$ cat config.mk
export PLATFORM = asap7
export DESIGN_NAME = ci_fft_bin_avg
export DESIGN_NICKNAME = d
export VERILOG_FILES = /design/src/rtl/ci_fft_bin_avg.sv
export SDC_FILE = /design/constraint.sdc
export NUM_CORES = 1
export LEC_CHECK = 0
export ABC_CLOCK_PERIOD_IN_PS = 390
export BUFFER_PORTS_ARGS = -buffer_cell BUFx2_ASAP7_75t_R
export CAP_MARGIN = 10
export CORE_ASPECT_RATIO = 1.25
export CORE_UTILIZATION = 23
export CORNER = BC
export DETAILED_ROUTE_END_ITERATION = 12
export PLACE_DENSITY_LB_ADDON = 0.2
export SYNTH_ARGS = -nofsm -noshare
export SYNTH_HDL_FRONTEND = slang
export SYNTH_SLANG_ARGS = --single-unit
$ cat constraint.sdc
# times in ps, capacitances in fF
create_clock -name clk -period 390 [get_ports clk]
set_input_delay 19.5 -clock clk [delete_from_list [all_inputs] [get_ports clk]]
set_output_delay 19.5 -clock clk [all_outputs]
set_load 3 [all_outputs]
$ cat src/rtl/ci_fft_bin_avg.sv
// Per-bin magnitude averager over 2^LOG2_FRAMES FFT frames; streams the averaged spectrum over valid/ready.
// Optional round-half-up output enabled by defining CI_BINAVG_ROUND_EN (default: truncation).
module ci_fft_bin_avg #(
  parameter int DATLEN      = 12,
  parameter int NPTS        = 64,
  parameter int LOG2_FRAMES = 3,
  localparam int BW         = $clog2(NPTS)
) (
  input  logic              clk,
  input  logic              reset,
  input  logic              in_nd,
  input  logic [DATLEN-1:0] in_data,
  output logic              out_valid,
  input  logic              out_ready,
  output logic [DATLEN-1:0] out_data,
  output logic [BW-1:0]     out_bin,
  output logic              out_last,
  output logic              busy,
  output logic              drop_err
);

  localparam int                     ACCW      = DATLEN + LOG2_FRAMES;
  localparam logic [BW-1:0]          BIN_MAX   = BW'(NPTS - 1);
  localparam logic [LOG2_FRAMES-1:0] FRAME_MAX = '1;

  typedef enum logic {ACCUM, DUMP} state_t;

  state_t                 state, state_next;
  logic [BW-1:0]          wr_bin, rd_bin;
  logic [LOG2_FRAMES-1:0] frame_idx;
  logic [ACCW-1:0]        acc [NPTS];
  logic [DATLEN-1:0]      mag;
  logic [ACCW-1:0]        acc_base;
  logic [ACCW-1:0]        acc_rd;
  logic [DATLEN-1:0]      avg;
  logic                   sample_ok, handshake, last_sample;

  // Two's-complement negate; the most negative input maps to 2^(DATLEN-1) as an unsigned value.
  assign mag         = in_data[DATLEN-1] ? (DATLEN'(0) - in_data) : in_data;
  assign sample_ok   = (state == ACCUM) && in_nd;
  assign handshake   = (state == DUMP) && out_ready;
  assign last_sample = sample_ok && (wr_bin == BIN_MAX) && (frame_idx == FRAME_MAX);
  assign acc_base    = (frame_idx == '0) ? '0 : acc[wr_bin];
  assign acc_rd      = acc[rd_bin];

`ifdef CI_BINAVG_ROUND_EN
  localparam logic [ACCW:0] HALF = (ACCW + 1)'(1) << (LOG2_FRAMES - 1);
  logic [ACCW:0] acc_rnd;
  assign acc_rnd = {1'b0, acc_rd} + HALF;
  assign avg     = DATLEN'(acc_rnd >> LOG2_FRAMES);
`else
  assign avg     = DATLEN'(acc_rd >> LOG2_FRAMES);
`endif

  always_ff @(posedge clk) begin
    if (reset) state <= ACCUM;
    else       state <= state_next;
  end

  // NOTE: every always_comb output gets a default first so no path leaves it unassigned (no latch).
  always_comb begin
    state_next = state;
    case (state)
      ACCUM:   if (last_sample) state_next = DUMP;
      DUMP:    if (handshake && rd_bin == BIN_MAX) state_next = ACCUM;
      default: state_next = ACCUM;
    endcase
  end

  // NOTE: sequential state uses non-blocking assignments so all flops update from pre-edge values.
  always_ff @(posedge clk) begin
    if (reset) begin
      wr_bin    <= '0;
      frame_idx <= '0;
      rd_bin    <= '0;
      busy      <= 1'b0;
      drop_err  <= 1'b0;
    end else begin
      busy <= (state_next == DUMP);
      if (in_nd && state == DUMP) drop_err <= 1'b1;
      // Both counters wrap to zero on the final sample, so DUMP exits straight into frame 0.
      if (sample_ok) begin
        wr_bin <= wr_bin + 1'b1;
        if (wr_bin == BIN_MAX) frame_idx <= frame_idx + 1'b1;
      end
      if (last_sample)    rd_bin <= '0;
      else if (handshake) rd_bin <= rd_bin + 1'b1;
    end
  end

  // NOTE: the accumulator array has no reset; the frame-0 overwrite makes stale contents harmless.
  always_ff @(posedge clk) begin
    if (sample_ok) acc[wr_bin] <= acc_base + ACCW'(mag);
  end

  assign out_valid = (state == DUMP);
  assign out_data  = out_valid ? avg : '0;
  assign out_bin   = out_valid ? rd_bin : '0;
  assign out_last  = out_valid && (rd_bin == BIN_MAX);

endmodule

# Word level (Yosys, flattened, before mapping)
# Memories as Yosys holds them, arrays and structs flattened. A register that Yosys moved wholly into a read port is not among the register bits.
# Cells that the tools add are included.
# W data, S select, Z words.
# totals
reg_bits	17
latchBits	0
ram_bits	960
mem_bits_ro	0
inputBits	16
output_inout_bits	22
n_memories	1
# memory_table
name	depth	width	read_ports	rd_ports_with_merged_regs	wr	line	rtl
acc	64	15	2	2	1	31	logic [ACCW-1:0] acc [NPTS];
# classes
add_sub_neg	5
mul	0
div	0
magnitude_cmp	0
eq_ne	3
n_shift	0
n_mux	13
n_bitwise	1
reduce_logical	10
# op_table
op	n
$mux W6	5
$mux W12	2
$add A15 B12 Y15	1
$mux W15	1
$add A6 B1 Y6 const B	2
$eq A6 B6 Y1 const B	2
$sub A1 B12 Y12 const A	1
$logic_and A1 B1 Y1	7
$mux W1	4
$add A3 B1 Y3 const B	1
$eq A3 B3 Y1 const B	1
$logic_not A3 Y1	1
$pmux W1 S2	1
$reduce_and A2 Y1	1
$reduce_or A2 Y1	1
$not A1 Y1	1

# Longest topological paths before layout
# Gate-level depths: netlist of the first run.
# logic_depth
depth_word	6
depth_mapped	19
ltp_nobuf	12

# Least setup slack after synthesis of the first run
# OpenSTA, ideal clock, no wires.
# synth_path
kind	flip-flop to flip-flop
startpoint	register with a tool-made name
endpoint	memory acc[6][14] (netlist bit)
setup_ps	15.2
arrival_time_ps	394.7
required_time_ps	374.8
path_slack_ps	-20.0
stages_incl_launch_ff	17
period_less_slack_ps	410.0
cell_sequence	DFFHQNx1 > INVx1 > BUFx2 > BUFx2 > OA211x2 > OA21x2 > AO21x1 > OA21x2 > AO32x1 > XOR2x2 > AND5x1 > OA31x2 > AO22x2 > AND3x1 > BUFx3 > BUFx3 > OA31x2
# synth_lines
element	line
to (decl)	31

==> impl_metrics.yaml, run 1 <==
final_layout:
  antenna_cells: 0
  layout_commonest_cell: "NAND2x1"
  nets: 7214
  nFillCells: 15800
  syn2layout_area_growth_pct: 14.9
  final_cell_mix: "NAND2x1 (1,412), DFFHQNx1 (982), OA21x2 (859), OA211x2 (799), AO21x1 (578)"
  drive_gt1_share_pct: 41.2
synth:
  synthFlopType: "DFFHQNx1"
  yosysWarnings: 1
  syn_inst: 6878
  synth_area_per_cell_um2: 0.120
  yosysSeqAreaShare_pct: 34.9
  synth_comb_area_leader: "compound AO/OA/AOI/OAI gates"
  syn_nets: 6894
  yosys.area_share.adder_pct: 0.0476
  ys_types: 39
  synth-simple-area-share_pct: 24.0
  synthXorXnorAreaFrac_pct: 0.718
  synthesis.area_um2: 826
  synth-seq-cells: 989
  async_flop_share_pct: 0
  synth_compound_area_share_pct: 31.3
clocking:
  clk_pin_slew_worst_paths_ps: 15
  root_buffer: "BUFx16f"
  clock_latency_ps: 87
  clock-sinks: 989
  tritoncts: "built"
  cts_buffer_depth: 3
  cts_buffers: 55
  htreeDepth: 2
placed_design:
  dp_hpwl_um: 20300
  io_buffers: 37
  gp_congestion: 0.580
min_path:
  min_path_type: "input pin to flop"
  min_from: "out_ready"
setup_path:
  endpoint: "acc[27][12]"
  r2r-end: "acc[27][12]"
  required_ps: 467
  max_stage_delay_ps: 53
  end_kind: "flop"
  rrSetupSlack_ps: -94
  cp_slowest_cell: "DFFHQNx3"
  path_cells: "BUFx3, BUFx3, BUFx12f, NAND2x1, OA211x2, OR3x1, AO21x1, AND4x2, AO22x2, XOR2x2, AND4x1, OA31x2, AO22x2, BUFx3, NOR2x2, BUFx12f, BUFx12f, OA21x2"
  cp.arrival_ps: 561
  path_class: "flop to flop"
  worst-path-max-fanout: 24
  cp-start-kind: "flop"
  ff2ff_path_depth: 18
sta:
  final.setup.tns_ps: -48819
  period_share_pct: 124
  rsz0062_at_grt: "true"
  finalClockSkew_ps: 14.9
  slew_violations: 0
  fin_crit_ps: 484
  hold_violations: 0
  tightest_slew_ps: 180
  setup_viol: 868
  max_freq_ghz: 2.06
  timing.final.ws_setup_ps: -94.4
  slew_headroom_pct: 43.7
  hold_ws_ps: 26.4
die:
  die-area_mm2: 0.00384
  start_util_pct: 23.1
  std_cell_rows: 247
  boundaryPins: 38
  die_y_um: 69.0
  die_w_um: 55.6
  core_mm2: 0.00357
drt:
  vias: 68000
  drc: 0
  ant_nets: 0
  vias_per_cell: 8.51
  drt_iter0_drc: 1563
  routed_wl_um: 30800
  first_pass_iters: 7
  wl_per_cell_um: 3.85
global_route:
  grt_usage_pct: 9.14
  grt_pass1_vias: 56600
  grt_max_degree: 53
  grt_pass1_wl_um: 41300
  gr-total-overflow: 0
power:
  peakVddDrop_v: 0.00580
  power_density_mw_per_mm2: 10100
  p_leak_nw: 782
outcome:
  failed_checks: "negative setup slack"
  outcome: "finished, violations left"
flow_run:
  maxCapViolCount: 0
==> power by group <==
group	total (mW)	switching [mW]	internal, mW	leakage, nW
logic	1.68	0.773	0.906	611
registers	4.11	0.0846	4.03	140
clock network	3.78	1.53	2.25	30.8
==> sequential cells by signal, indices dropped and copies added, names as in the netlist, named ones only <==
register and count:
frame_idx 3, busy 1, rd_bin 6, drop_err 1, acc 960, wr_bin 6
==> how the worst min path moves through the flow <==
stage                      endpoint  slack (ps)  cells after the start
after floorplan                busy          16                      1
after global placement         busy          33                      2
after detailed placement       busy          33                      2
after CTS                 rd_bin[0]           2                      9
after global routing      rd_bin[0]          18                      9
final                     rd_bin[0]          26                      9
==> worst max-delay path, delay by kind of cell (launching register included) <==
kind / cells / cell delay [ps]
AOI/OAI and AO/OA: 6 / 125
xor gates and xnor gates: 1 / 30
buffers and inverters: 6 / 123
DFF: 1 / 53
and+or+nand+nor: 5 / 101
==> per-stage QoR <==
stage	std cells	power, mW	util [%]	setup WS (ps)	cell area [um2]
final	7986	9.57	26.6	-94.4	950
after CTS	7963	9.59	26.5	-67.5	945
after global routing	7986	9.77	26.6	-85.9	950
after global placement	7707	5.73	24.5	-91.5	876
after floorplan	6878	5.38	-	-5.70	829
after detailed placement	7707	5.73	24.5	-88.2	876
==> Yosys cell counts, drive strengths merged (35+ instances only) <==
cell | number | area share [%]
NOR2 | 79 | 0.84
OR3 | 400 | 4.2
AND2 | 56 | 0.59
NAND2 | 1424 | 15
DFFHQN | 989 | 35
AND3 | 199 | 2.1
INV | 519 | 2.7
OR4 | 35 | 0.43
OA31 | 65 | 1.7
AO21 | 590 | 6.2
BUF | 678 | 6.3
OA21 | 859 | 11
OA211 | 799 | 11
==> cell families (layout without fill, tap and decap cells) <==
| group | count (synthesis) | after routing |
|---|---|---|
| buffers and inverters | 1197 | 1562 |
| adders and majority gates | 3 | 3 |
| xor gates and xnor gates | 37 | 37 |
| AOI/OAI and AO/OA | 2401 | 2401 |
| DFF | 989 | 989 |
| and+or+nand+nor | 2251 | 2251 |
==> layout make-up <==
class | count | area (um2) | area share (%)
multi-input cells | 4692 | 466 | 49.1
repair buffers | 941 | 120 | 12.6
flip-flops and latches | 989 | 289 | 30.4
well taps | 743 | 21.7 | 2.28
clock buffers | 87 | 29.2 | 3.07
inverters | 519 | 22.9 | 2.41
clock inverters | 15 | 1.88 | 0.198
==> timing repair <==
action | in CTS | in global routing
resized for setup | 462 | 49
setup buffers | 72 | 21
hold endpoints to repair | 29 | 0
hold buffers | 18 | 0
cloned | 65 | 7
setup endpoints to repair | 896 | 941
pin swaps | 81 | 47
==> layer usage <==
metal / vias up / wire length, um / track usage (%)
M4: 233 / 2130 / 1.53
M7: - / 0 / 0
M2: 40000 / 12300 / 21.4
M1: 24200 / - / -
M6: 0 / 1 / 0
M3: 3579 / 15800 / 19.9
M5: 2 / 492 / 1.13
(Power assumes the default switching activity.)
==> run 2, diff against run 1 <==
--- a/config.mk
+++ b/config.mk
@@ -5,7 +5,7 @@
 export SDC_FILE = /design/constraint.sdc
 export NUM_CORES = 1
 export LEC_CHECK = 0
-export ABC_CLOCK_PERIOD_IN_PS = 390
+export ABC_CLOCK_PERIOD_IN_PS = 610
 export BUFFER_PORTS_ARGS = -buffer_cell BUFx2_ASAP7_75t_R
 export CAP_MARGIN = 10
 export CORE_ASPECT_RATIO = 1.25
==> constraint.sdc (replaced) <==
# times in ps, capacitances in fF
create_clock -name clk -period 610 [get_ports clk]
set_input_delay 30.5 -clock clk [delete_from_list [all_inputs] [get_ports clk]]
set_output_delay 30.5 -clock clk [all_outputs]
set_load 3 [all_outputs]
==> run 2 against run 1 <==
Against the previous run:
- the flow now finishes without violations
- critical path depth is 4 lower
- hold slack worse by 4.7 ps
- final cell count down 8.0%
- routed wire length shrank 1.9%
- power down 38%
- clock skew down 0.64 ps
- first-iteration DRC count fell by 2.3%
- sequential share of layout area is 3.2 points higher
==> impl_metrics.yaml, run 2 (synthesis gave the netlist of run 1 again) <==
final_layout:
  nets: 6573
  top_register: "acc"
  top_regs: "acc (960), rd_bin (6), wr_bin (6)"
  final_cell_mix: "NAND2x1 (1,424), DFFHQNx1 (983), OA21x2 (859), OA211x2 (799), AO21x1 (590)"
  drive_gt1_share_pct: 34.6
  largest_reg_flops: 960
  antenna_cells: 0
  syn2layout_area_growth_pct: 3.86
  layout_commonest_cell: "NAND2x1"
clocking:
  cts_setup_buffers: 0
  root_buffer: "BUFx16f"
  clock_latency_ps: 84
  cts_buffer_depth: 3
  clock-sinks: 989
  cts_buffers: 54
  htreeDepth: 2
  clk_pin_slew_worst_paths_ps: 14
  tritoncts: "built"
sta:
  final.setup.tns_ps: 0
  slew_violations: 0
  hold_ws_ps: 21.7
  setup_viol: 0
  max_freq_ghz: 1.80
  hold_violations: 0
  tightest_slew_ps: 251
  rsz0062_at_grt: "false"
  fin_crit_ps: 556
  slew_headroom_pct: 21.7
  timing.final.ws_setup_ps: 54.1
  period_share_pct: 91.1
  finalClockSkew_ps: 14.3
die:
  boundaryPins: 38
  core_mm2: 0.00357
  die_w_um: 55.6
  start_util_pct: 23.1
  die_y_um: 69.0
  std_cell_rows: 247
  die-area_mm2: 0.00384
drt:
  first_pass_iters: 4
  routed_wl_um: 30200
  drc: 0
  ant_nets: 0
  vias: 64700
  drt_iter0_drc: 1527
  vias_per_cell: 8.81
  wl_per_cell_um: 4.11
setup_path:
  cp-start-kind: "flop"
  path_cells: "INVx3, BUFx6f, OA211x2, OR3x1, AO21x1, AND5x1, AO22x1, XOR2x2, AND4x1, AO221x1, XOR2x2, BUFx6f, AND3x1, AO21x1"
  ff2ff_path_depth: 14
  required_ps: 676
  cp.arrival_ps: 622
  critical_path_buf_inv_count: 3
  end_kind: "flop"
  cp_slowest_cell: "OA211x2"
  critPathTopFamily: "compound AO/OA/AOI/OAI gates"
  rrSetupSlack_ps: 54
  worst-path-max-fanout: 78
  path_class: "flop to flop"
  max_stage_delay_ps: 67
  r2r-end: "acc[34][8]"
power:
  p_int_mw: 4.52
  peakVddDrop_v: 0.00377
  power_density_mw_per_mm2: 6970
  swShare_pct: 24.5
  p_leak_nw: 645
  pwr-share-seq_pct: 44.1
  p_clk_share_pct: 41.6
  p_comb_share_pct: 14.2
  p_sw_mw: 1.46
global_route:
  gr-total-overflow: 0
  grt_max_degree: 80
  grt_usage_pct: 8.98
  grt_pass1_vias: 54200
  grt_pass1_wl_um: 40300
flow_run:
  maxCapViolCount: 0
outcome:
  outcome: "finished, final reports clean"
min_path:
  min_path_type: "input pin to flop"
  worstHoldEndpoint: "rd_bin[4]"
  min_from: "out_ready"
  hold_depth: 6
placed_design:
  dp_hpwl_um: 19300
  gp_congestion: 0.587
  dp_worst_setup_slack_ps: 79.8
  io_buffers: 37
[run 2: cell types whose count changed in the layout (fill, tap and decap cells not counted), sizes merged]
cell  change
INV       -1
BUF     -641
[run 2: cell type report]
cell class | count | area (um2)
clock buffer | 86 | 30.6
clock inverter | 14 | 1.65
fill | 15500 | 2710
inverter | 519 | 22.8
multi-input combinational | 4692 | 464
sequential | 989 | 289
tap | 743 | 21.7
timing repair buffer | 301 | 29.2
[run 2: metal layers]
metal | vias to the layer above | routed length [um] | GRT usage (%) | share of wire, %
M7 | - | 0 | 0 | 0
M6 | 0 | 0 | 0 | 0
M5 | 0 | 675 | 1.44 | 2.2
M4 | 247 | 2090 | 1.63 | 6.9
M3 | 3413 | 15600 | 19.9 | 52
M2 | 38100 | 11800 | 20.2 | 39
M1 | 22900 | - | - | -
[run 2: worst max-delay path by stage]
| stage | slack (ps) | endpoint | cells past startpoint |
|---|---|---|---|
| after CTS | 73 | out_data[2] | 8 |
| final | 54 | acc[34][8] | 14 |
| after global placement | 77 | acc[38][8] | 14 |
| after detailed placement | 80 | acc[57][11] | 14 |
| after floorplan | 200 | acc[6][14] | 16 |
| after global routing | 52 | acc[32][8] | 14 |
[run 2: power groups by stage]
stage	sequential [mW]	clock [mW]	combinational (mW)
floorplan	2.72	0	0.718
global placement	2.73	0	0.842
detailed placement	2.73	0	0.843
CTS	2.64	2.52	0.847
global route	2.64	2.58	0.880
finish	2.64	2.49	0.852
[run 2: metrics by stage]
stage               power, mW  instances  area, um2  utilization [%]
global route             6.10       7344        858             24.0
detailed placement       3.57       7231        825             23.1
CTS                      6.00       7344        858             24.0
finish                   5.98       7344        858             24.0
global placement         3.57       7231        825             23.1
floorplan                3.44       6878        826                -
[run 2: timing repair]
action / in CTS / in global routing
hold buffers: 13 / 0
resized for setup: 0 / 0
hold endpoints to repair: 28 / 0
[run 2: worst reg2reg max path: stages, from the launching register on]
cell      delay (ps)
DFFHQNx3          66
INVx3             15
BUFx6f            19
OA211x2          115
OR3x1             21
AO21x1            26
AND5x1            31
AO22x1            27
XOR2x2            30
AND4x1            22
AO221x1           29
XOR2x2            33
BUFx6f            19
AND3x1            79
AO21x1            12
==> run 3, diff against run 2 <==
--- a/config.mk
+++ b/config.mk
@@ -8,6 +8,8 @@
 export ABC_CLOCK_PERIOD_IN_PS = 610
 export BUFFER_PORTS_ARGS = -buffer_cell BUFx2_ASAP7_75t_R
 export CAP_MARGIN = 10
+export CELL_PAD_IN_SITES_DETAIL_PLACEMENT = 0
+export CELL_PAD_IN_SITES_GLOBAL_PLACEMENT = 2
 export CORE_ASPECT_RATIO = 1.25
 export CORE_UTILIZATION = 23
 export CORNER = BC
==> run 3 against run 2 <==
Against the previous run:
- final cell count is 0.59% higher
- via count is 0.51% higher
- clock power about the same
- largest power group unchanged
==> impl_metrics.yaml, run 3 (synthesis gave the netlist of run 1 again) <==
clocking:
  root_buffer: "BUFx16f"
  htreeDepth: 2
  clock_latency_ps: 87
  cts_buffer_depth: 3
  cts_setup_buffers: 0
  cts_buffers: 57
  clk_pin_slew_worst_paths_ps: 14
  tritoncts: "built"
  clock-sinks: 989
setup_path:
  r2r-end: "acc[14][14]"
  path_common_cell: "BUFx6f"
  cp-start-kind: "flop"
  max_stage_delay_ps: 77
  cp_slowest_cell: "DFFHQNx3"
  path_class: "flop to flop"
  end_kind: "flop"
  cp.arrival_ps: 651
  path_cells: "BUFx6f, BUFx6f, OA211x2, OR3x1, AO21x1, AND3x1, AO32x1, XOR2x2, AND5x1, OA31x2, AO22x2, AND3x2, BUFx6f, OA31x2"
  rrSetupSlack_ps: 28
  ff2ff_path_depth: 14
  worst-path-max-fanout: 32
  required_ps: 679
placed_design:
  dp_hpwl_um: 21500
  gp_congestion: 0.589
  dp_worst_setup_slack_ps: 72.7
  io_buffers: 37
min_path:
  min_from: "reset"
  worstHoldEndpoint: "busy"
  hold_depth: 9
  min_path_type: "input pin to flop"
drt:
  routed_wl_um: 33200
  vias: 65000
  drc: 0
  drt_iter0_drc: 1379
  first_pass_iters: 5
  vias_per_cell: 8.80
  wl_per_cell_um: 4.49
  ant_nets: 0
power:
  peakVddDrop_v: 0.00435
  power_density_mw_per_mm2: 6950
  power_mw: 5.99
  p_leak_nw: 649
die:
  boundaryPins: 38
  start_util_pct: 23.1
  die_y_um: 69.0
  die-area_mm2: 0.00384
  core_mm2: 0.00357
  std_cell_rows: 247
  die_w_um: 55.6
sta:
  period_share_pct: 95.4
  finalClockSkew_ps: 14.0
  tightest_slew_ps: 239
  slew_violations: 0
  hold_ws_ps: 33.0
  setup_viol: 0
  slew_headroom_pct: 25.5
  max_freq_ghz: 1.72
  fin_crit_ps: 582
  hold_violations: 0
  rsz0062_at_grt: "false"
  timing.final.ws_setup_ps: 28.4
  final.setup.tns_ps: 0
global_route:
  grt_usage_pct: 9.92
  grt_pass1_vias: 54100
  grt_pass1_wl_um: 43500
  gr-total-overflow: 0
  grt_max_degree: 59
flow_run:
  maxCapViolCount: 0
final_layout:
  largest_reg_flops: 960
  syn2layout_area_growth_pct: 4.21
  final_cell_mix: "NAND2x1 (1,424), DFFHQNx1 (983), OA21x2 (859), OA211x2 (799), AO21x1 (590)"
  layout_commonest_cell: "NAND2x1"
  top_register: "acc"
  drive_gt1_share_pct: 35.0
  antenna_cells: 0
  nFillCells: 15600
  top_regs: "acc (960), rd_bin (6), wr_bin (6)"
  nets: 6618
outcome:
  outcome: "finished, final reports clean"
run 3: cell types whose count changed in the layout (fill, tap and decap cells not counted):
cell	change
CKINVDCx10	+1
BUFx3	+34
BUFx4f	-1
BUFx6f	+4
INVx5	+3
INVx3	-4
BUFx2	+10
CKINVDCx6p67	-2
BUFx24	-2
run 3: area by class of cell:
class                           count  area (um2)  share of cell area (%)
Clock inverter                     12        1.31                   0.152
Timing Repair Buffer              343        33.1                    3.84
Clock buffer                       89        30.1                    3.49
Inverter                          519        22.8                    2.65
Tap cell                          743        21.7                    2.52
Sequential cell                   989         289                    33.5
Multi-Input combinational cell   4692         464                    53.8
run 3: how the worst max path moves through the flow:
stage / end / from / slack [ps]
after floorplan: acc[6][14] / flop / 200
after global placement: acc[24][14] / flop / 74
after detailed placement: acc[30][14] / flop / 73
after CTS: out_data[2] / flop / 62
after global routing: acc[14][14] / flop / 26
final: acc[14][14] / flop / 28
run 3: what timing repair did:
item,in CTS,in global routing
hold buffers,17,0
resized for setup,0,0
hold endpoints to repair,29,0
run 3: metal layers:
layer | track usage, % | up-vias | part of all wire, % | routed length [um]
M7 | 0 | - | 0.036 | 12
M3 | 21.7 | 2966 | 51 | 17000
M1 | - | 23000 | - | -
M4 | 2.16 | 188 | 6.5 | 2150
M6 | 0 | 2 | 0 | 0
M5 | 1.21 | 4 | 1.6 | 525
M2 | 22.6 | 38900 | 41 | 13500
run 3: metrics by stage:
step | cells | utilization (%) | cell area, um2
3_5_place_dp | 7269 | 23.2 | 829
6_report | 7387 | 24.1 | 861
4_1_cts | 7387 | 24.1 | 861
5_1_grt | 7387 | 24.1 | 861
2_1_floorplan | 6878 | - | 826
3_3_place_gp | 7269 | 23.2 | 829
run 3: worst max-delay path, delay by kind of cell (launching register included):
| kind | cells | cell delay [ps] |
|---|---|---|
| compound gates | 6 | 174 |
| xor+xnor | 1 | 35 |
| buf+inv | 3 | 84 |
| flops | 1 | 77 |
| simple gates | 4 | 109 |
run 3: power breakdown:
| group | internal (mW) | switching, mW | leakage [nW] |
|---|---|---|---|
| Sequential | 2.58 | 0.0619 | 140 |
| Combinational | 0.430 | 0.447 | 478 |
| Clock | 1.48 | 0.993 | 31.5 |
| Total | 4.49 | 1.50 | 649 |
